This design was run with modified .lib files in place of the original ASAP7 PDK's. Gate delays, capacitances and power were changed (see the excerpt below), so these are not the results of the original ASAP7. The PDK's .lef, .gds and wire RC files are unchanged.

[config.mk]
export PLATFORM = asap7
export DESIGN_NAME = lsu_flat
export DESIGN_NICKNAME = d
export VERILOG_FILES = /design/src/rtl/lsu_if.sv /design/src/rtl/lsu.sv /design/src/flat_wrapper.sv
export VERILOG_INCLUDE_DIRS = /design/src /design/src/rtl
export SDC_FILE = /design/constraint.sdc
export NUM_CORES = 1
export LEC_CHECK = 0
export BUFFER_PORTS_ARGS = -buffer_cell BUFx4_ASAP7_75t_R
export CAP_MARGIN = 20
export CORE_MARGIN = 1.2
export CORE_UTILIZATION = 40
export CORNER = WC
export CTS_CLUSTER_SIZE = 24
export DETAILED_ROUTE_END_ITERATION = 8
export PLACE_DENSITY = 0.69
export SYNTH_ARGS = -nofsm -noshare
export SYNTH_HDL_FRONTEND = slang
export SYNTH_SLANG_ARGS = --single-unit
export WC_NLDM_LIB_FILES = /design/modified/asap7sc7p5t_AO_RVT_SS_nldm_211120.lib /design/modified/asap7sc7p5t_INVBUF_RVT_SS_nldm_220122.lib /design/modified/asap7sc7p5t_OA_RVT_SS_nldm_211120.lib /design/modified/asap7sc7p5t_SIMPLE_RVT_SS_nldm_211120.lib /design/modified/asap7sc7p5t_SEQ_RVT_SS_nldm_220123.lib
[constraint.sdc]
# times in ps, capacitances in fF
create_clock -name clk -period 970 [get_ports clk]
set_input_delay 0 -clock clk [delete_from_list [all_inputs] [get_ports clk]]
set_output_delay 0 -clock clk [all_outputs]
set_load 1 [all_outputs]
[src/rtl/constants.vh]
// Shared architectural constants for the core datapath.
`ifndef CONSTANTS_VH
`define CONSTANTS_VH
`define XLEN 32
`endif

[src/rtl/lsu_if.sv]
// Pipeline request/response and data-memory bus of the load/store unit.
// master = pipeline + memory side, slave = the LSU itself.
`include "constants.vh"

interface lsu_if #(parameter int XLEN = `XLEN);
    logic            req_valid;
    logic            req_ready;
    logic            req_we;
    logic [2:0]      req_funct3;
    logic [XLEN-1:0] req_addr;
    logic [XLEN-1:0] req_wdata;
    logic            rsp_valid;
    logic            rsp_ready;
    logic [XLEN-1:0] rsp_rdata;
    logic            rsp_misalign;
    logic [XLEN-1:0] mem_addr;
    logic [XLEN-1:0] mem_write_data;
    logic [XLEN-1:0] mem_read_data;
    logic            write_en;
    logic            mem_en;

    modport master (
        output req_valid, req_we, req_funct3, req_addr, req_wdata, rsp_ready, mem_read_data,
        input  req_ready, rsp_valid, rsp_rdata, rsp_misalign,
               mem_addr, mem_write_data, write_en, mem_en
    );

    modport slave (
        input  req_valid, req_we, req_funct3, req_addr, req_wdata, rsp_ready, mem_read_data,
        output req_ready, rsp_valid, rsp_rdata, rsp_misalign,
               mem_addr, mem_write_data, write_en, mem_en
    );
endinterface

[src/rtl/lsu.sv]
// Load/store unit: one access at a time, sub-word stores as read-modify-write.
// Optional LSU_MISALIGN_TRAP_EN: misaligned H/W accesses respond with rsp_misalign instead of aligning.
`include "constants.vh"

module lsu #(
    parameter int MEM_WORDS = 2048
) (
    input  logic  clk,
    input  logic  rst_n,
    lsu_if.slave  bus
);
    localparam int XLEN      = `XLEN;
    localparam int NUM_LANES = XLEN / 8;
    localparam int LW        = $clog2(NUM_LANES);

    typedef enum logic [2:0] {
        IDLE, RD, WR, RESP
`ifdef LSU_MISALIGN_TRAP_EN
        , ERR
`endif
    } state_t;

    typedef enum logic [1:0] {SZ_B, SZ_H, SZ_W} size_t;

    typedef struct packed {
        logic            we;
        size_t           size;
        logic            uns;
        logic [LW-1:0]   lane;
        logic [XLEN-1:0] widx;
        logic [XLEN-1:0] wdata;
    } req_t;

    state_t          r_state, w_next;
    req_t            r_req, w_req;
    logic [XLEN-1:0] r_wword;
    logic [XLEN-1:0] r_rdata;
    logic            r_misalign;

    // Request decode: undefined widths fall into W, the funct3[2] bit only matters for loads
    always_comb begin
        w_req       = '0;
        w_req.we    = bus.req_we;
        w_req.uns   = bus.req_funct3[2];
        w_req.wdata = bus.req_wdata;
        w_req.widx  = (bus.req_addr >> 2) % XLEN'(MEM_WORDS);
        case (bus.req_funct3[1:0])
            2'b00:   w_req.size = SZ_B;
            2'b01:   w_req.size = SZ_H;
            default: w_req.size = SZ_W;
        endcase
        case (w_req.size)
            SZ_B:    w_req.lane = bus.req_addr[LW-1:0];
            SZ_H:    w_req.lane = {bus.req_addr[LW-1:1], 1'b0};
            default: w_req.lane = '0;
        endcase
    end

`ifdef LSU_MISALIGN_TRAP_EN
    logic w_mis;
    assign w_mis = (w_req.size == SZ_H && bus.req_addr[0]) ||
                   (w_req.size == SZ_W && |bus.req_addr[LW-1:0]);
`endif

    // Store merge: replicate store data across lanes, then pick per byte lane
    logic [NUM_LANES-1:0][7:0] w_rd_b, w_rep_b, w_merge;
    logic [NUM_LANES-1:0]      w_bsel;

    assign w_rd_b  = bus.mem_read_data;
    assign w_rep_b = (r_req.size == SZ_B) ? {NUM_LANES{r_req.wdata[7:0]}} :
                     (r_req.size == SZ_H) ? {(NUM_LANES/2){r_req.wdata[15:0]}} : r_req.wdata;

    for (genvar g = 0; g < NUM_LANES; g++) begin : g_lane
        assign w_bsel[g]  = (r_req.size == SZ_B) ? (r_req.lane == LW'(g)) :
                            (r_req.size == SZ_H) ? (r_req.lane[LW-1:1] == (LW-1)'(g / 2)) : 1'b1;
        assign w_merge[g] = w_bsel[g] ? w_rep_b[g] : w_rd_b[g];
    end

    // Load extract: shift selected lane down, then extend
    logic [XLEN-1:0] w_sh, w_ld;
    assign w_sh = bus.mem_read_data >> {r_req.lane, 3'b000};
    always_comb begin
        case (r_req.size)
            SZ_B:    w_ld = {{(XLEN-8){~r_req.uns & w_sh[7]}}, w_sh[7:0]};
            SZ_H:    w_ld = {{(XLEN-16){~r_req.uns & w_sh[15]}}, w_sh[15:0]};
            default: w_ld = w_sh;
        endcase
    end

    always_ff @(posedge clk or negedge rst_n) begin
        if (!rst_n) r_state <= IDLE;
        else        r_state <= w_next;
    end

    always_comb begin
        w_next = r_state;
        case (r_state)
            IDLE: if (bus.req_valid) begin
                if (bus.req_we && w_req.size == SZ_W) w_next = WR;
                else                                  w_next = RD;
`ifdef LSU_MISALIGN_TRAP_EN
                if (w_mis) w_next = ERR;
`endif
            end
            RD:   w_next = r_req.we ? WR : RESP;
            WR:   w_next = RESP;
            RESP: if (bus.rsp_ready) w_next = IDLE;
`ifdef LSU_MISALIGN_TRAP_EN
            ERR:  w_next = RESP;
`endif
            default: w_next = IDLE;
        endcase
    end

    always_ff @(posedge clk or negedge rst_n) begin
        if (!rst_n) begin
            r_req      <= '0;
            r_wword    <= '0;
            r_rdata    <= '0;
            r_misalign <= 1'b0;
        end else begin
            case (r_state)
                IDLE: if (bus.req_valid) begin
                    r_req   <= w_req;
                    r_wword <= bus.req_wdata;
`ifdef LSU_MISALIGN_TRAP_EN
                    r_misalign <= w_mis;
                    if (w_mis) r_rdata <= '0;
`endif
                end
                RD: begin
                    if (r_req.we) r_wword <= w_merge;
                    else          r_rdata <= w_ld;
                end
                WR:      r_rdata <= '0;
                default: ;
            endcase
        end
    end

    // write_en is purely state-decoded so an asynchronous reset kills it at once
    assign bus.req_ready      = (r_state == IDLE);
    assign bus.rsp_valid      = (r_state == RESP);
    assign bus.rsp_rdata      = r_rdata;
    assign bus.mem_en         = (r_state == RD) || (r_state == WR);
    assign bus.write_en       = (r_state == WR);
    assign bus.mem_addr       = (r_state == IDLE) ? '0 : r_req.widx;
    assign bus.mem_write_data = (r_state == IDLE) ? '0 : r_wword;
`ifdef LSU_MISALIGN_TRAP_EN
    assign bus.rsp_misalign   = r_misalign;
`else
    assign bus.rsp_misalign   = 1'b0;
`endif

endmodule

[src/flat_wrapper.sv]
// flat-port wrapper written by rule: the top's interface ports become plain ports
module lsu_flat 
#(
    parameter int MEM_WORDS = 2048
)
  (clk, rst_n, bus_req_valid, bus_req_we, bus_req_funct3, bus_req_addr, bus_req_wdata, bus_rsp_ready, bus_mem_read_data, bus_req_ready, bus_rsp_valid, bus_rsp_rdata, bus_rsp_misalign, bus_mem_addr, bus_mem_write_data, bus_write_en, bus_mem_en);
  lsu_if bus_i ();
  input  logic clk;
  input  logic rst_n;
  input wire logic [$bits(bus_i.req_valid)-1:0] bus_req_valid;
  input wire logic [$bits(bus_i.req_we)-1:0] bus_req_we;
  input wire logic [$bits(bus_i.req_funct3)-1:0] bus_req_funct3;
  input wire logic [$bits(bus_i.req_addr)-1:0] bus_req_addr;
  input wire logic [$bits(bus_i.req_wdata)-1:0] bus_req_wdata;
  input wire logic [$bits(bus_i.rsp_ready)-1:0] bus_rsp_ready;
  input wire logic [$bits(bus_i.mem_read_data)-1:0] bus_mem_read_data;
  output wire logic [$bits(bus_i.req_ready)-1:0] bus_req_ready;
  output wire logic [$bits(bus_i.rsp_valid)-1:0] bus_rsp_valid;
  output wire logic [$bits(bus_i.rsp_rdata)-1:0] bus_rsp_rdata;
  output wire logic [$bits(bus_i.rsp_misalign)-1:0] bus_rsp_misalign;
  output wire logic [$bits(bus_i.mem_addr)-1:0] bus_mem_addr;
  output wire logic [$bits(bus_i.mem_write_data)-1:0] bus_mem_write_data;
  output wire logic [$bits(bus_i.write_en)-1:0] bus_write_en;
  output wire logic [$bits(bus_i.mem_en)-1:0] bus_mem_en;
  assign bus_i.req_valid = bus_req_valid;
  assign bus_i.req_we = bus_req_we;
  assign bus_i.req_funct3 = bus_req_funct3;
  assign bus_i.req_addr = bus_req_addr;
  assign bus_i.req_wdata = bus_req_wdata;
  assign bus_i.rsp_ready = bus_rsp_ready;
  assign bus_i.mem_read_data = bus_mem_read_data;
  assign bus_req_ready = bus_i.req_ready;
  assign bus_rsp_valid = bus_i.rsp_valid;
  assign bus_rsp_rdata = bus_i.rsp_rdata;
  assign bus_rsp_misalign = bus_i.rsp_misalign;
  assign bus_mem_addr = bus_i.mem_addr;
  assign bus_mem_write_data = bus_i.mem_write_data;
  assign bus_write_en = bus_i.write_en;
  assign bus_mem_en = bus_i.mem_en;
  lsu #(.MEM_WORDS(MEM_WORDS)) u_core (.clk(clk), .rst_n(rst_n), .bus(bus_i));
endmodule
[asap7_excerpts/config.mk]
# Some lines of asap7/config.mk
# A value set with ?= is a default, which the design's own settings replace.
export DONT_USE_CELLS          = *x1p*_ASAP7* *xp*_ASAP7*
export DONT_USE_CELLS          += SDF* ICG*
export MIN_ROUTING_LAYER       ?= M2
export MIN_CLK_ROUTING_LAYER   ?= M4
export MAX_ROUTING_LAYER       ?= M7
[asap7_excerpts/tech.lef]
# Some lines of asap7/lef/asap7_tech_1x_201209.lef
LAYER M1
  TYPE ROUTING ;
  DIRECTION VERTICAL ;
  PITCH 0.036 ;
  WIDTH 0.018 ;
END M1
LAYER M2
  TYPE ROUTING ;
  DIRECTION HORIZONTAL ;
  WIDTH 0.018 ;
  PITCH 0.045 0.036 ;
END M2
LAYER M3
  TYPE ROUTING ;
  DIRECTION VERTICAL ;
  PITCH 0.036 ;
  WIDTH 0.018 ;
END M3
LAYER M4
  TYPE ROUTING ;
  DIRECTION HORIZONTAL ;
  PITCH 0.048 ;
  WIDTH 0.024 ;
END M4
LAYER M5
  TYPE ROUTING ;
  DIRECTION VERTICAL ;
  PITCH 0.048 ;
  WIDTH 0.024 ;
END M5
LAYER M6
  TYPE ROUTING ;
  DIRECTION HORIZONTAL ;
  PITCH 0.064 ;
  WIDTH 0.032 ;
END M6
LAYER M7
  TYPE ROUTING ;
  DIRECTION VERTICAL ;
  PITCH 0.064 ;
  WIDTH 0.032 ;
  TYPE ROUTING ;
  DIRECTION VERTICAL ;
END M7
# Some lines of asap7/lef/asap7sc7p5t_28_R_1x_220121a.lef
SITE asap7sc7p5t
  CLASS CORE ;
  SIZE 0.054 BY 0.270 ;
END asap7sc7p5t
[asap7_excerpts/setRC.tcl]
# Some lines of asap7/setRC.tcl
# Resistance in kohm and capacitance in fF, per um of wire. Final timing uses extracted values instead.
set_layer_rc -layer M2 -resistance 4.62311E-02 -capacitance 1.84542E-01
set_layer_rc -layer M3 -resistance 3.63251E-02 -capacitance 1.53955E-01
set_layer_rc -layer M4 -resistance 2.03083E-02 -capacitance 1.89434E-01
set_layer_rc -layer M5 -resistance 1.93005E-02 -capacitance 1.71593E-01
set_layer_rc -layer M6 -resistance 1.18619E-02 -capacitance 1.76146E-01
set_layer_rc -layer M7 -resistance 1.25311E-02 -capacitance 1.47030E-01
set_wire_rc -signal -resistance 3.23151E-02 -capacitance 1.73323E-01
set_wire_rc -clock -resistance 5.13971E-02 -capacitance 1.44549E-01
[asap7_excerpts/modified/cells.lib]
/* Modified .lib (not the original ASAP7 values) */
/* Excerpt of the modified library that the flow read. Cells: for some kinds of gate, the type with
   the most instances after synthesis of the first run. It also covers part of the worst setup path
   after synthesis of the first run. Some of that path's arcs have their delay table, with only the
   index points near the path's slews and loads. Where several tables fit an arc's edges, the
   slowest sets its delay; tables that set no delay on this path are left out. Further tables are
   examples, with their first few index points only. Units and nominal conditions, the same in each
   file, are given once. Other cells, attributes and tables are omitted. */
/* /design/modified/asap7sc7p5t_AO_RVT_SS_nldm_211120.lib (modified) */
library (asap7sc7p5t_AO_RVT_SS_nldm_211120) {
  delay_model : table_lookup;
  capacitive_load_unit (1,ff);
  leakage_power_unit : "1pW";
  time_unit : "1ps";
  voltage_unit : "1V";
  input_threshold_pct_fall : 50;
  input_threshold_pct_rise : 50;
  nom_voltage : 0.63;
  output_threshold_pct_fall : 50;
  output_threshold_pct_rise : 50;
  slew_lower_threshold_pct_fall : 10;
  slew_lower_threshold_pct_rise : 10;
  slew_upper_threshold_pct_fall : 90;
  slew_upper_threshold_pct_rise : 90;
  lu_table_template (delay_template_7x7_x1) {
    variable_1 : input_net_transition;
    variable_2 : total_output_net_capacitance;
  }
  power_lut_template (power_template_7x7_x1) {
    variable_1 : input_transition_time;
    variable_2 : total_output_net_capacitance;
  }
  cell (AO21x1_ASAP7_75t_R) {
    area : 0.08748;
    leakage_power () {
      value : 1021.16;
    }
    pin (Y) {
      direction : output;
      function : "(A1 * A2) + (B)";
      max_capacitance : 46.08;
      internal_power () {
        related_pin : "B";
        when : "(!A1 * !A2)";
        rise_power (power_template_7x7_x1) {
          index_1 ("5, 10");
          index_2 ("0.72, 1.44, 2.88");
          values ( \
            "0.0792647, 0.081865, 0.0838522", \
            "0.0769687, 0.0796695, 0.0818445" \
          );
        }
      }
    }
    pin (A1) {
      direction : input;
      capacitance : 0.473346;
    }
    pin (A2) {
      direction : input;
      capacitance : 0.485992;
    }
    pin (B) {
      direction : input;
      capacitance : 0.48681;
    }
  }
  cell (AO221x1_ASAP7_75t_R) {
    area : 0.1458;
    pin (Y) {
      direction : output;
      function : "(A1 * A2) + (B1 * B2) + (C)";
      max_capacitance : 46.08;
      timing () {
        related_pin : "A2";
        timing_sense : positive_unate;
        timing_type : combinational;
        when : "(A1 * !B1 * !B2 * !C)";
        cell_rise (delay_template_7x7_x1) {
          index_1 ("20, 40");
          index_2 ("0.72, 1.44");
          values ( \
            "35.5434, 40.6222", \
            "40.036, 45.101" \
          );
        }
      }
    }
    pin (A1) {
      direction : input;
      capacitance : 0.402183;
    }
    pin (A2) {
      direction : input;
      capacitance : 0.372295;
    }
    pin (B1) {
      direction : input;
      capacitance : 0.444964;
    }
    pin (B2) {
      direction : input;
      capacitance : 0.414976;
    }
    pin (C) {
      direction : input;
      capacitance : 0.412063;
    }
  }
}
/* /design/modified/asap7sc7p5t_INVBUF_RVT_SS_nldm_220122.lib (modified) */
library (asap7sc7p5t_INVBUF_RVT_SS_nldm_211120) {
  lu_table_template (delay_template_7x7_x1) {
    variable_1 : input_net_transition;
    variable_2 : total_output_net_capacitance;
  }
  power_lut_template (power_template_7x7_x1) {
    variable_1 : input_transition_time;
    variable_2 : total_output_net_capacitance;
  }
  cell (BUFx2_ASAP7_75t_R) {
    area : 0.0729;
    leakage_power () {
      value : 1791.61;
    }
    pin (Y) {
      direction : output;
      function : "A";
      max_capacitance : 92.16;
      internal_power () {
        related_pin : "A";
        rise_power (power_template_7x7_x1) {
          index_1 ("5, 10, 20");
          index_2 ("1.44, 2.88, 5.76");
          values ( \
            "0.110917, 0.115969, 0.119922", \
            "0.109383, 0.114266, 0.118262", \
            "0.10601, 0.110147, 0.114366" \
          );
        }
      }
    }
    pin (A) {
      direction : input;
      capacitance : 0.460915;
    }
  }
  cell (BUFx6f_ASAP7_75t_R) {
    area : 0.1458;
    pin (Y) {
      direction : output;
      function : "A";
      max_capacitance : 184.32;
      timing () {
        related_pin : "A";
        timing_sense : positive_unate;
        timing_type : combinational;
        cell_rise (delay_template_7x7_x1) {
          index_1 ("5, 10, 20, 40");
          index_2 ("2.88, 5.76");
          values ( \
            "22.5869, 26.7534", \
            "24.6789, 28.9165", \
            "28.6993, 32.8312", \
            "35.9472, 40.0528" \
          );
        }
      }
    }
    pin (A) {
      direction : input;
      capacitance : 1.01851;
    }
  }
  cell (INVx1_ASAP7_75t_R) {
    area : 0.04374;
    leakage_power () {
      value : 707.158;
    }
    pin (Y) {
      direction : output;
      function : "!A";
      max_capacitance : 46.08;
      timing () {
        related_pin : "A";
        timing_sense : negative_unate;
        timing_type : combinational;
        cell_rise (delay_template_7x7_x1) {
          index_1 ("20, 40, 80, 160");
          index_2 ("2.88, 5.76");
          values ( \
            "31.3677, 51.0426", \
            "39.4892, 59.2211", \
            "53.4187, 75.4762", \
            "72.0266, 102.956" \
          );
        }
      }
    }
    pin (A) {
      direction : input;
      capacitance : 0.416712;
    }
  }
}
/* /design/modified/asap7sc7p5t_OA_RVT_SS_nldm_211120.lib (modified) */
library (asap7sc7p5t_OA_RVT_SS_nldm_211120) {
  lu_table_template (delay_template_7x7_x1) {
    variable_1 : input_net_transition;
    variable_2 : total_output_net_capacitance;
  }
  cell (OA211x2_ASAP7_75t_R) {
    area : 0.11664;
    leakage_power () {
      value : 1526.41;
    }
    pin (Y) {
      direction : output;
      function : "(A1 * B * C) + (A2 * B * C)";
      max_capacitance : 92.16;
      timing () {
        related_pin : "A1";
        timing_sense : positive_unate;
        timing_type : combinational;
        cell_rise (delay_template_7x7_x1) {
          index_1 ("5, 10, 20");
          index_2 ("1.44, 2.88, 5.76");
          values ( \
            "23.0787, 27.0586, 33.7207", \
            "23.9251, 27.8952, 34.5654", \
            "25.7314, 29.7132, 36.3717" \
          );
        }
      }
    }
    pin (A1) {
      direction : input;
      capacitance : 0.348439;
    }
    pin (A2) {
      direction : input;
      capacitance : 0.37068;
    }
    pin (B) {
      direction : input;
      capacitance : 0.281005;
    }
    pin (C) {
      direction : input;
      capacitance : 0.28887;
    }
  }
}
/* /design/modified/asap7sc7p5t_SIMPLE_RVT_SS_nldm_211120.lib (modified) */
library (asap7sc7p5t_SIMPLE_RVT_SS_nldm_211120) {
  lu_table_template (delay_template_7x7_x1) {
    variable_1 : input_net_transition;
    variable_2 : total_output_net_capacitance;
  }
  cell (AND2x2_ASAP7_75t_R) {
    area : 0.08748;
    leakage_power () {
      value : 1919.69;
    }
    pin (Y) {
      direction : output;
      function : "(A * B)";
      max_capacitance : 92.16;
      timing () {
        related_pin : "B";
        timing_sense : positive_unate;
        timing_type : combinational;
        cell_rise (delay_template_7x7_x1) {
          index_1 ("20, 40, 80");
          index_2 ("1.44, 2.88, 5.76");
          values ( \
            "29.2475, 34.2907, 43.2042", \
            "34.8475, 39.8701, 48.764", \
            "43.0481, 48.219, 57.2834" \
          );
        }
      }
    }
    pin (A) {
      direction : input;
      capacitance : 0.465396;
    }
    pin (B) {
      direction : input;
      capacitance : 0.510004;
    }
  }
  cell (AND4x2_ASAP7_75t_R) {
    area : 0.11664;
    pin (Y) {
      direction : output;
      function : "(A * B * C * D)";
      max_capacitance : 92.16;
      timing () {
        related_pin : "D";
        timing_sense : positive_unate;
        timing_type : combinational;
        cell_rise (delay_template_7x7_x1) {
          index_1 ("10, 20, 40");
          index_2 ("1.44, 2.88, 5.76");
          values ( \
            "47.5149, 54.1038, 64.8322", \
            "49.232, 55.8126, 66.567", \
            "52.259, 58.8533, 69.5741" \
          );
        }
      }
    }
    pin (A) {
      direction : input;
      capacitance : 0.573995;
    }
    pin (B) {
      direction : input;
      capacitance : 0.530551;
    }
    pin (C) {
      direction : input;
      capacitance : 0.526777;
    }
    pin (D) {
      direction : input;
      capacitance : 0.545157;
    }
  }
  cell (NAND2x1_ASAP7_75t_R) {
    area : 0.08748;
    leakage_power () {
      value : 744.527;
    }
    pin (Y) {
      direction : output;
      function : "(!A) + (!B)";
      max_capacitance : 46.08;
      timing () {
        related_pin : "A";
        timing_sense : negative_unate;
        timing_type : combinational;
        cell_rise (delay_template_7x7_x1) {
          index_1 ("5, 10");
          index_2 ("0.72, 1.44");
          values ( \
            "12.3789, 16.3041", \
            "13.7386, 17.6975" \
          );
        }
      }
    }
    pin (A) {
      direction : input;
      capacitance : 0.961895;
    }
    pin (B) {
      direction : input;
      capacitance : 0.961422;
    }
  }
  cell (NOR2x1_ASAP7_75t_R) {
    area : 0.08748;
    leakage_power () {
      value : 1190.23;
    }
    pin (Y) {
      direction : output;
      function : "(!A * !B)";
      max_capacitance : 46.08;
      timing () {
        related_pin : "A";
        timing_sense : negative_unate;
        timing_type : combinational;
        cell_rise (delay_template_7x7_x1) {
          index_1 ("5, 10");
          index_2 ("0.72, 1.44");
          values ( \
            "8.78516, 11.7147", \
            "9.81338, 12.7647" \
          );
        }
      }
    }
    pin (A) {
      direction : input;
      capacitance : 0.73336;
    }
    pin (B) {
      direction : input;
      capacitance : 0.74541;
    }
  }
  cell (OR3x1_ASAP7_75t_R) {
    area : 0.08748;
    leakage_power () {
      value : 793.148;
    }
    pin (Y) {
      direction : output;
      function : "(A) + (B) + (C)";
      max_capacitance : 46.08;
      timing () {
        related_pin : "A";
        timing_sense : positive_unate;
        timing_type : combinational;
        cell_rise (delay_template_7x7_x1) {
          index_1 ("5, 10, 20");
          index_2 ("0.72, 1.44");
          values ( \
            "20.9834, 26.2992", \
            "22.8856, 28.2276", \
            "26.6793, 31.9929" \
          );
        }
      }
    }
    pin (A) {
      direction : input;
      capacitance : 0.516228;
    }
    pin (B) {
      direction : input;
      capacitance : 0.480249;
    }
    pin (C) {
      direction : input;
      capacitance : 0.480739;
    }
  }
  cell (TIEHIx1_ASAP7_75t_R) {
    area : 0.04374;
    leakage_power () {
      value : 1.2188;
    }
    pin (H) {
      direction : output;
      function : "1";
    }
  }
}
/* /design/modified/asap7sc7p5t_SEQ_RVT_SS_nldm_220123.lib (modified) */
library (asap7sc7p5t_SEQ_RVT_SS_nldm_220123) {
  lu_table_template (delay_template_7x7) {
    variable_1 : input_net_transition;
    variable_2 : total_output_net_capacitance;
  }
  power_lut_template (passive_power_template_7x1) {
    variable_1 : input_transition_time;
  }
  cell (DFFASRHQNx1_ASAP7_75t_R) {
    area : 0.37908;
    leakage_power () {
      value : 3163.47;
    }
    pin (QN) {
      direction : output;
      function : "IQN";
      max_capacitance : 46.08;
      timing () {
        related_pin : "CLK";
        timing_sense : non_unate;
        timing_type : rising_edge;
        cell_fall (delay_template_7x7) {
          index_1 ("5, 10");
          index_2 ("0.72, 1.44, 2.88, 5.76");
          values ( \
            "77.1315, 86.1105, 99.7382, 119.466", \
            "78.8903, 87.8895, 101.52, 121.235" \
          );
        }
      }
    }
    pin (CLK) {
      direction : input;
      capacitance : 0.403603;
      internal_power () {
        when : "(!D * !RESETN * !SETN * !QN)";
        rise_power (passive_power_template_7x1) {
          index_1 ("5, 10, 20");
          values ( \
            "0.165569, 0.164343, 0.162401" \
          );
        }
      }
    }
    pin (D) {
      direction : input;
      capacitance : 0.490864;
    }
    pin (RESETN) {
      direction : input;
      capacitance : 0.654743;
    }
    pin (SETN) {
      direction : input;
      capacitance : 0.954561;
    }
    ff (IQN,IQNN) {
      clear : "!SETN";
      clocked_on : "CLK";
      next_state : "!D";
      preset : "!RESETN";
    }
  }
}
The following results are with the modified .lib, not the original.
Yosys cells after proc, flatten, opt, wreduce, memory -nomap -nowiden
Index checks and enable logic that the tools add are counted.

operators by class
  bitwise gates (word level) = 4
  shifts and indexed selects = 1
  mux-type cells = 27
  reduce and logical (&&, ||, !) cells = 13
  equality and inequality tests = 14

operators by type and width
  cell                                                             number
  32-bit two-way mux                                               6
  32-bit case mux with 2 select lines                              3
  8-bit two-way mux                                                4
  32-bit by 5-bit >> shifter with 32-bit output                    1
  3-bit case mux with 4 select lines                               1
  11-bit two-way mux                                               1
  2-bit by 1-bit == test with 1-bit output, second input constant  4
  2-bit zero test                                                  4
  2-bit case mux with 2 select lines                               2
  1-bit two-way mux                                                7
  2-bit == test, second input constant                             3
  3-bit by 2-bit == test with 1-bit output, second input constant  2
  3-bit two-way mux                                                2
  2-bit != test, second input constant                             3
  2-bit AND reduction                                              3
  2-bit nonzero test                                               2
  3-bit by 1-bit == test with 1-bit output, second input constant  1
  3-bit zero test                                                  1
  3-bit AND reduction                                              1
  1-bit bitwise AND                                                2
  2-bit two-way mux                                                1
  2-bit by 1-bit != test with 1-bit output, second input constant  1
  1-bit inverter                                                   2
  1-bit logical AND                                                1
  1-bit logical OR                                                 1

word-level totals
  input port bits = 104
  word-level logic and storage cells = 68
  output and inout port bits = 101
  bits in registers = 116

Logic depth before layout (Yosys ltp)
Gate-level depths: netlist of the first run.

  depth after elaboration = 7
  mapped depth = 9
  mapped depth without buffers = 5

Worst setup path after synthesis of the first run
OpenSTA, ideal clock, no wires.

  path type = register to register
  start point = reg u_core.r_state[0]
  end point = reg u_core.r_rdata[24], in the netlist u_core.bus.rsp_rdata[24]
  arrival time = 379.6 ps
  period minus slack after synthesis = 411.0 ps
  buffers on the path = 2
  library setup time = 31.4 ps
  slack = 559.0 ps
  data required time = 938.6 ps
  cell stages (with the launch flop) = 8
  path through = DFFASRHQNx1 > INVx1 > AND2x2 > BUFx6f > AND4x2 > AND2x2 > AO221x1 > BUFx6f

on the way
  word-level cells in the longest chain between the ends = 3
  elaborated cells between the ends (all ways) = 6
  classes of those cells = 3 x eq/ne; 1 x mux; 2 x reduce/logical

ends and longest elaborated chain
  what                                                                                                         RTL line    text
  from (decl)                                                                                                  lsu.sv:34   state_t r_state, w_next;
  from (signal assigned)                                                                                       lsu.sv:92   else r_state <= w_next;
  3-bit by 1-bit == test with 1-bit output / 3-bit by 2-bit == test with 1-bit output (equally long branches)  lsu.sv:122  case (r_state)
  2-bit != test (no line) / 2-bit nonzero test (equally long branches)                                         --
  2-bit AND reduction (no line)                                                                                --
  to (signal assigned)                                                                                         lsu.sv:133  else r_rdata <= w_ld;
  to (decl)                                                                                                    lsu.sv:37   logic [XLEN-1:0] r_rdata;

Several ways; a longest one is shown, not always the timed one.
A chain may end at the register's enable or synchronous reset.

Worst setup path after layout of the first run
  start point = reg u_core.r_req[69] (netlist name)
  end point = reg u_core.r_wword[19]

on the way
  word-level cells in the longest chain between the ends = 2

ends and longest elaborated chain
  what                                                RTL line    text
  from (decl)                                         lsu.sv:35   req_t r_req, w_req;
  from (signal assigned)                              lsu.sv:124  r_req <= w_req;
  2-bit by 1-bit != test with 1-bit output (no line)  --
  3-bit AND reduction (no line)                       --
  to (signal assigned)                                lsu.sv:125  r_wword <= bus.req_wdata;
  to (signal assigned)                                lsu.sv:132  if (r_req.we) r_wword <= w_merge;
  to (decl)                                           lsu.sv:36   logic [XLEN-1:0] r_wword;

Every way passes these cells.

Use of the excerpt's cells after synthesis of the first run
cells by type
  cell              number  area (um^2)
  AO21x1            140     12.247
  DFFASRHQNx1       115     43.594
  BUFx2             106     7.727
  NOR2x1            82      7.173
  INVx1             70      3.062
  AND2x2            52      4.549
  AO221x1           40      5.832
  NAND2x1           39      3.412
  OA211x2           25      2.916
  BUFx6f            10      1.458
  AND4x2            2       0.233
  OR3x1             2       0.175
  TIEHIx1           1       0.044
  other types (16)  106     11.387
  total             790     103.810

Slew, load and delay along the worst setup path after synthesis of the first run
OpenSTA, ideal clock, no wires.

launch
  path type = register to register
  clock arrival at the launching flip-flop = 0.0 ps

arc by arc
  cell         pins       transitions   slew at the input (ps)  load (fF)  cell delay (ps)
  DFFASRHQNx1  CLK -> QN  rise -> fall  0.0                     2.86       97.8
  INVx1        A -> Y     fall -> rise  57.6                    3.23       48.1
  AND2x2       B -> Y     rise -> rise  62.5                    1.57       39.9
  BUFx6f       A -> Y     rise -> rise  18.6                    4.29       30.2
  AND4x2       D -> Y     rise -> rise  18.2                    3.79       58.9
  AND2x2       B -> Y     rise -> rise  38.4                    2.97       39.7
  AO221x1      A2 -> Y    rise -> rise  26.3                    1.02       39.1
  BUFx6f       A -> Y     rise -> rise  21.9                    0.49       26.0

at the end point
  arrival time = 379.6 ps
  data required time = 938.6 ps
  slack = 559.0 ps

The following results are with the modified .lib, not the original.
==> results_dict.tcl, run 1 <==
set metrics [dict create \
    port_buffers 163 \
    switching_power_uw 251 \
    status "finished clean" \
    p_seq_share_pct 26.2 \
    ant_nets 0 \
    rsz0062_at_grt "no" \
    start_util_pct 40.6 \
    firstDrtPassIters 4 \
    max_slew_margin_pct 20.4 \
    dpl.hpwl_mm 1.95 \
    die_height_um 18.5 \
    intPower_uw 405 \
    pin_count 205 \
    period_minus_slack_ps 575 \
    pwr-share-comb_pct 54.0 \
    wl_mm 2.92 \
    skew_ps 8.09 \
    fin_area_um2 149 \
    placed_cell_area_um2 119 \
    powerDensity_mw_per_mm2 4420 \
    cts.path.max_buffers 2 \
    via_count 9289 \
    fin_crit_sh_pct 59.3 \
    setup_viol_count_final 0 \
    path_max_fanout 40 \
    grt_max_degree 105 \
    netlist_area_um2 104 \
    drt-vias-per-instance 6.58 \
    core-area_um2 255 \
    setup_slack_ps 395 \
    worst_setup_path_start_kind "register" \
    hold_viol 0 \
    cp.arrival_ps 675 \
    path_class "register to register" \
    place.gp.congestion 0.581 \
    required_ps 1070 \
    drt_iter0_markers 275 \
    synth-seq-cells 115 \
    async_reset_ff_share_pct 100 \
    area_growth_pct 43.3 \
    die_w_um 18.5 \
    yosys_warnings 1 \
    overflow 0 \
    ys_seq_area_share_pct 42.0 \
    slowest_delay_ps 179 \
    path_clk_slew_ps 24 \
    fmax_mhz 1740 \
    post-place-ws_ps 446 \
    drc 0 \
    die_area_um2 343 \
    cts_tree "built" \
    maxCapViolCount 0 \
    drive_gt1_share_pct 46.2 \
    clock_tree.root_cell "BUFx4" \
    slew_violations 0 \
    syn_avg_cell_area_um2 0.131 \
    grt_pass1_vias 8264 \
    nets 1385 \
    cp_cell_sequence "INVx1, AND3x1, NOR2x1, BUFx3, AO221x1, BUFx2" \
    grt_pass1_wl_mm 4.39 \
    h-tree-depth 4 \
    p_leak_nw 1360 \
    cts_buffers 17 \
    crit_slowest_cell "DFFASRHQNx1" \
    grt_usage_pct 10.0 \
    vdd_ir_drop_max_mv 1.82 \
    rows 59 \
    synth_cells 790 \
    worstHoldPathCells 5 \
    endpoint_kind "register" \
    synth.distinct_cells 29 \
    clkLatencyLatePin_ps 133 \
    p_sw_share_pct 38.1 \
    cts.sinks 115 \
    min_path_type "primary input to register" \
    reg2regPathDepth 6 \
    diodes 0 \
    tightestPinTransition_ps 255 \
    wl_per_cell_um 2.07 \
    fin_setup_tns_ps 0 \
    synth_top_flop_cell "DFFASRHQNx1" \
    power_frac_clock_pct 19.8 \
]
power groups by stage:
stage | Clock (mW) | Combinational (mW) | Sequential, mW
6_report | 0.130 | 0.355 | 0.172
5_1_grt | 0.135 | 0.376 | 0.175
4_1_cts | 0.130 | 0.348 | 0.172
3_5_place_dp | 0 | 0.305 | 0.172
3_3_place_gp | 0 | 0.302 | 0.173
2_1_floorplan | 0 | 0.271 | 0.161
layout by cell type, fill, tap and decap left out, types with 2 or more instances in the layout:
cell type and instances:
BUFx24 5, AOI22x1 10, BUFx4 163, CKINVDCx5p33 2, NAND2x1 39, BUFx2 304
AO22x1 8, AND4x2 2, INVx1 72, OR3x1 2, AOI21x1 9, BUFx6f 2
DFFASRHQNx1 115, AO211x2 2, AO221x1 40, BUFx10 16, TIEHIx1 115, INVx2 3
AND3x1 22, NOR2x1 82, OA21x2 9, BUFx3 4, TIELOx1 22, OA211x2 25
AO32x1 16, INVx3 3, AO21x1 140, OAI21x1 2, AND2x2 52
per-stage QoR:
stage | utilization, % | power, mW | hold WS [ps] | cells
after floorplan | - | 0.431 | -27.1 | 925
after global placement | 46.7 | 0.474 | 28.7 | 1075
after detailed placement | 46.7 | 0.477 | 28.4 | 1075
after CTS | 55.8 | 0.649 | -74.8 | 1329
after global routing | 58.2 | 0.686 | 1.40 | 1412
final | 58.2 | 0.657 | 5.69 | 1412
synthesized netlist by cell type (2+ instances only):
library cell,number,share of area (%)
AOI22x1,10,1.4
NOR2x1,82,6.9
DFFASRHQNx1,115,42
BUFx3,20,1.7
OA21x2,9,0.88
AND3x1,22,1.9
NAND2x1,39,3.3
AO21x1,140,12
AO211x2,2,0.45
AO221x1,40,5.6
AND4x2,2,0.22
OAI21x1,2,0.22
OA211x2,25,2.8
BUFx2,106,7.4
INVx2,2,0.11
AOI21x1,9,1.0
OR3x1,2,0.17
INVx1,70,2.9
BUFx6f,10,1.4
AO32x1,16,1.8
AND2x2,52,4.4
AO22x1,8,1.0
worst paths after layout:
| check | from | to | slack (ps) |
|---|---|---|---|
| worst min-delay path | bus_req_valid | u_core.r_req[69]$_DFFE_PN0P_ | 6 |
| worst max register to register | u_core.r_req[69]$_DFFE_PN0P_ | u_core.r_wword[19]$_DFFE_PN0P_ | 395 |
| worst max-delay path | u_core.r_req[69]$_DFFE_PN0P_ | u_core.r_wword[19]$_DFFE_PN0P_ | 395 |
| max in group asynchronous | rst_n | u_core.bus.rsp_rdata[31]$_DFFE_PN0P_ | 875 |
| worst min register to register | u_core.bus.rsp_rdata[15]$_DFFE_PN0P_ | u_core.bus.rsp_rdata[15]$_DFFE_PN0P_ | 91 |
| min in group asynchronous | rst_n | u_core.r_req[37]$_DFFE_PN0P_ | 20 |
flip-flops by register name, indices dropped and copies added (netlist names):
signal and cells:
u_core.r_state 2, u_core.r_req 49, u_core.bus.rsp_rdata 32, u_core.r_wword 32
repair_timing:
item,CTS,global route
setup buffers,0,0
hold endpoints to repair,172,69
hold buffers,222,83
worst max-delay path: cells and delay by family (launching register included):
kind / cells / cell delay [ps]
buf+inv: 3 / 186
simple gates: 2 / 98
compound gates: 1 / 65
flops: 1 / 179
cell type report:
type	instances	area (um2)
fill	1357	107
multi-input combinational	463	45.8
sequential	115	43.6
timing repair buffer	474	39.6
tie	137	5.99
clock buffer	22	5.55
tap	118	3.44
inverter	73	3.28
clock inverter	10	1.44
cell families after synthesis:
logic type	after synthesis	synth area share [%]
AOI/OAI and AO/OA	261	27.0
other	2	0.0843
DFF	115	42.0
buffers and inverters	210	13.8
and+or+nand+nor	202	17.1
routing by layer:
metal  vias to the layer above  track usage (%)  wire length (um)  share of wire [%]
M1                        3464                -                 -                  -
M2                        5009             24.2              1060                 36
M3                         694             18.8              1390                 48
M4                         120             2.73               345                 12
M5                           2             3.61               128                4.4
M6                           0                0                 0                  0
M7                           -                0                 0                  0
(Power assumes the default switching activity.)
==> inputs of run 2 (changes only) <==
clock period = 530 ps   (was 970 ps; I/O delays follow)
The following results are with the modified .lib, not the original.
==> results_dict.tcl, run 2 (synthesis results as in run 1) <==
set metrics [dict create \
    die_w_um 18.5 \
    die_height_um 18.5 \
    wl_mm 2.90 \
    port_buffers 163 \
    ant_nets 0 \
    overflow 0 \
    reg2regPathDepth 7 \
    cp-endpoint "bus_mem_write_data[20]" \
    slew_violations 0 \
    setup_viol_count_final 0 \
    powerDensity_mw_per_mm2 7980 \
    min_path_type "primary input to register" \
    hold_viol 0 \
    cts.sinks 115 \
    die_area_um2 343 \
    fin_area_um2 149 \
    start_util_pct 40.6 \
    place_inst 1084 \
    fillCellCount 1369 \
    final_cell_mix "305 x BUFx2, 163 x BUFx4, 140 x AO21x1, 115 x DFFASRHQNx1, 115 x TIEHIx1" \
    drc 0 \
    grt_usage_pct 9.91 \
    status "finished clean" \
    rr_endpoint "u_core.r_wword[13]$_DFFE_PN0P_" \
    endpoint_kind "primary output" \
    area_growth_pct 43.8 \
    h-tree-depth 4 \
    drt-vias-per-instance 6.60 \
    clock_tree.root_cell "BUFx4" \
    skew_ps 7.86 \
    power_mw 1.19 \
    grt_pass1_vias 8323 \
    tightestPinTransition_ps 191 \
    nets 1397 \
    critPathLaunch "u_core.r_state[0]$_DFFE_PN0P_" \
    r2r-start "u_core.r_req[68]$_DFFE_PN0P_" \
    path_clk_slew_ps 24 \
    cts_tree "built" \
    period_minus_slack_ps 488 \
    grt_max_degree 53 \
    rsz0062_at_grt "no" \
    final_common_cell "BUFx2" \
    setup_slack_ps 41.8 \
    fin_crit_sh_pct 92.1 \
    maxCapViolCount 0 \
    p_leak_nw 1380 \
    via_count 9400 \
    pin_count 205 \
    worst_setup_path_start_kind "register" \
    diodes 0 \
    clkLatencyLatePin_ps 133 \
    fin_cells 1424 \
    path_class "register to primary output" \
    dpl.hpwl_mm 1.99 \
    drt_iter0_markers 221 \
    wl_per_cell_um 2.04 \
    largest_reg_flops 49 \
    cts_buffers 17 \
    fin_setup_tns_ps 0 \
    placed_cell_area_um2 120 \
    largest-register "u_core.r_req" \
    drive_gt1_share_pct 46.9 \
    cp.arrival_ps 488 \
    path_max_fanout 32 \
    rows 59 \
    r2r_slack_ps 73 \
    grt_pass1_wl_mm 4.34 \
    cts.path.max_buffers 2 \
    required_ps 530 \
    post-place-ws_ps 98.9 \
    max_slew_margin_pct 40.4 \
    fmax_mhz 2050 \
    place.gp.congestion 0.578 \
    vdd_ir_drop_max_mv 3.67 \
    core-area_um2 255 \
    firstDrtPassIters 4 \
]
==> run 2: changes by cell type in the layout (fill, tap and decap cells not counted), moves of 2 or more <==
cell / delta
BUFx24: -2
INVx4: +4
BUFx6f: +6
BUFx3: +5
INVx1: -2
==> run 2: worst min path at each step <==
stage                                startpoint                                    to  slack [ps]  depth (start not counted)
after global placement            bus_rsp_ready         u_core.r_state[1]$_DFFE_PN0P_          28                          2
after detailed placement          bus_rsp_ready         u_core.r_state[1]$_DFFE_PN0P_          30                          2
final                     bus_mem_read_data[23]  u_core.bus.rsp_rdata[23]$_DFFE_PN0P_          10                          5
after floorplan                           rst_n   u_core.bus.rsp_rdata[0]$_DFFE_PN0P_         -27                          0
after CTS                       bus_req_addr[1]          u_core.r_req[65]$_DFFE_PN0P_         -75                          3
after global routing              bus_req_valid           u_core.r_req[6]$_DFFE_PN0P_           4                          5
==> run 2: worst max-delay path: stages (launching register included) <==
cell,delay [ps]
DFFASRHQNx1,105
AND2x2,79
BUFx6f,74
NOR2x1,21
BUFx4,46
==> run 2: power breakdown <==
part / switching (mW) / total (mW) / internal (mW)
logic: 0.316 / 0.672 / 0.355
registers: 0.0608 / 0.305 / 0.244
clock network: 0.0859 / 0.214 / 0.128
==> run 2: area by class of cell <==
cell class / count / area, um2 / area share (%)
Inverter: 73 / 3.28 / 2.20
Tie cell: 137 / 5.99 / 4.02
Clock buffer: 20 / 4.68 / 3.14
Timing Repair Buffer: 486 / 41.0 / 27.5
Sequential cell: 115 / 43.6 / 29.2
Multi-Input combinational cell: 463 / 45.8 / 30.7
Tap cell: 118 / 3.44 / 2.31
Clock inverter: 12 / 1.44 / 0.967
==> run 2: what timing repair did <==
item / 4_1_cts / 5_1_grt
hold buffers: 224 / 82
setup buffers: 0 / 1
endpoints found under the hold margin: 195 / 71
endpoints found under the setup margin: 0 / 7
==> run 2: routing by layer <==
metal  routed length (um)  track usage (%)  up-vias
M7                      0                0        -
M6                      0                0        0
M5                    134             3.93        0
M4                    337             2.39      125
M3                   1390             19.0      762
M2                   1030             23.5     5025
M1                      -                -     3488
==> run 2: per-stage QoR <==
stage / util, % / hold slack [ps]
6_report: 58.4 / 10.4
5_1_grt: 58.4 / 3.67
3_3_place_gp: 47.2 / 28.2
4_1_cts: 56.0 / -75.1
2_1_floorplan: - / -27.1
3_5_place_dp: 47.2 / 29.5
==> inputs of run 3 (changes only) <==
CORE_ASPECT_RATIO = 0.7   (was unset)
The following results are with the modified .lib, not the original.
==> results_dict.tcl, run 3 (synthesis results as in run 1) <==
set metrics [dict create \
    area_growth_pct 44.5 \
    maxCapViolCount 0 \
    power_frac_clock_pct 19.3 \
    routedLengthm2_mm 1.08 \
    rr_endpoint "u_core.r_wword[14]$_DFFE_PN0P_" \
    switching_power_uw 471 \
    hold_end "u_core.bus.rsp_rdata[20]$_DFFE_PN0P_" \
    reg2regPathDepth 7 \
    port_buffers 163 \
    path_max_fanout 37 \
    crit_slowest_cell "DFFASRHQNx1" \
    cts_buffers 17 \
    slowest_delay_ps 124 \
    hp-start "bus_mem_read_data[20]" \
    wl_mm 3.07 \
    max_slew_margin_pct 35.4 \
    utilization_pct 59.2 \
    cts.sinks 115 \
    pin_count 205 \
    pwr-share-comb_pct 54.9 \
    p_leak_nw 1390 \
    r2r_slack_ps 76 \
    dpl.hpwl_mm 2.03 \
    rsz0062_at_grt "no" \
    die_area_um2 344 \
    grt_pass1_wl_mm 4.44 \
    required_ps 530 \
    post-place-ws_ps 97.4 \
    grt_usage_pct 10.4 \
    p_sw_share_pct 39.0 \
    clkLatencyLatePin_ps 133 \
    p_seq_share_pct 25.7 \
    path_class "register to primary output" \
    hold_viol 0 \
    h-tree-depth 4 \
    place.gp.congestion 0.572 \
    clock_tree.root_cell "BUFx4" \
    cts_tree "built" \
    skew_ps 8.10 \
    status "finished clean" \
    die_w_um 21.7 \
    drive_gt1_share_pct 47.0 \
    rows 49 \
    fin_crit_sh_pct 93.2 \
    largest_reg_flops 49 \
    endpoint_kind "primary output" \
    slew_violations 0 \
    period_minus_slack_ps 494 \
    cp_cell_sequence "AND2x2, BUFx6f, NOR2x1, BUFx4" \
    vdd_ir_drop_max_mv 3.82 \
    via_count 9457 \
    firstDrtPassIters 5 \
    tightestPinTransition_ps 207 \
    core-area_um2 254 \
    crit_family "flip-flops" \
    start_util_pct 40.9 \
    powerDensity_mw_per_mm2 8050 \
    min_path_type "primary input to register" \
    ant_nets 0 \
    diodes 0 \
    final_common_cell "BUFx2" \
    setup_viol_count_final 0 \
    m4_length_um 451 \
    grt_max_degree 49 \
    setup_slack_ps 35.8 \
    wl_per_cell_um 2.18 \
    cp.arrival_ps 494 \
    fmax_mhz 2020 \
    grt_pass1_vias 8313 \
    worst_setup_path_start_kind "register" \
    overflow 0 \
    crit_buf_inv 2 \
    final_cell_mix "308 x BUFx2, 163 x BUFx4, 140 x AO21x1, 115 x DFFASRHQNx1, 115 x TIEHIx1" \
    drc 0 \
    die_height_um 15.9 \
    path_clk_slew_ps 25 \
    fin_setup_tns_ps 0 \
    drt-vias-per-instance 6.72 \
    wl_m3_mm 1.40 \
    largest-register "u_core.r_req" \
    intPower_uw 736 \
    r2r-start "u_core.r_req[68]$_DFFE_PN0P_" \
    drt_iter0_markers 306 \
    cts.path.max_buffers 2 \
    nets 1400 \
    worstHoldPathCells 5 \
]
run 3: what timing repair did:
action / in CTS / in global routing
hold buffers: 220 / 90
setup buffers: 0 / 0
endpoints found under the hold margin: 171 / 90
run 3: per-stage QoR:
step	std cells	area (um2)	total power [mW]	hold WS, ps
2_1_floorplan	925	110	0.789	-27.1
3_3_place_gp	1065	120	0.874	28.1
3_5_place_dp	1065	120	0.881	28.8
4_1_cts	1317	143	1.19	-79.0
5_1_grt	1407	150	1.26	0.0596
6_report	1407	150	1.21	7.35
run 3: worst max-delay path by stage:
stage | endpoint | start | cells past startpoint
after floorplan | u_core.bus.rsp_rdata[24]$_DFFE_PN0P_ | u_core.r_state[0]$_DFFE_PN0P_ | 7
after global placement | u_core.bus.rsp_rdata[31]$_DFFE_PN0P_ | u_core.r_state[0]$_DFFE_PN0P_ | 5
after detailed placement | u_core.bus.rsp_rdata[24]$_DFFE_PN0P_ | u_core.r_state[0]$_DFFE_PN0P_ | 5
after CTS | bus_mem_write_data[26] | u_core.r_state[1]$_DFFE_PN0P_ | 4
after global routing | bus_mem_write_data[22] | u_core.r_state[1]$_DFFE_PN0P_ | 4
final | bus_mem_write_data[14] | u_core.r_state[1]$_DFFE_PN0P_ | 4
run 3: cell type report:
class | count | area (um2)
fillers | 1310 | 104
multi-input cells | 463 | 45.8
flip-flops and latches | 115 | 43.6
repair buffers | 489 | 41.1
tie cells | 137 | 5.99
clock buffers | 21 | 5.12
inverters | 73 | 3.28
well taps | 98 | 2.86
clock inverters | 11 | 2.36
run 3: worst reg2reg max path: cells and delay by family, from the launching register on:
family / cells / stage delay [ps]
AO/OA/AOI/OAI: 3 / 98
buffers and inverters: 2 / 152
flip-flops: 1 / 114
AND/OR/NAND/NOR: 2 / 80
run 3: power groups by stage:
stage          clock [mW]  sequential, mW  combinational, mW
6_report            0.234           0.311              0.664
5_1_grt             0.243           0.316              0.700
4_1_cts             0.235           0.309              0.648
3_5_place_dp            0           0.311              0.570
3_3_place_gp            0           0.311              0.563
2_1_floorplan           0           0.294              0.495
run 3: metal layers:
metal | global-route usage [%] | vias to the layer above | part of all wire (%)
M3 | 19.4 | 777 | 46
M2 | 23.7 | 5035 | 35
M6 | 0 | 0 | 0
M7 | 0 | - | 0
M5 | 3.09 | 2 | 4.4
M1 | - | 3494 | -
M4 | 5.06 | 149 | 15
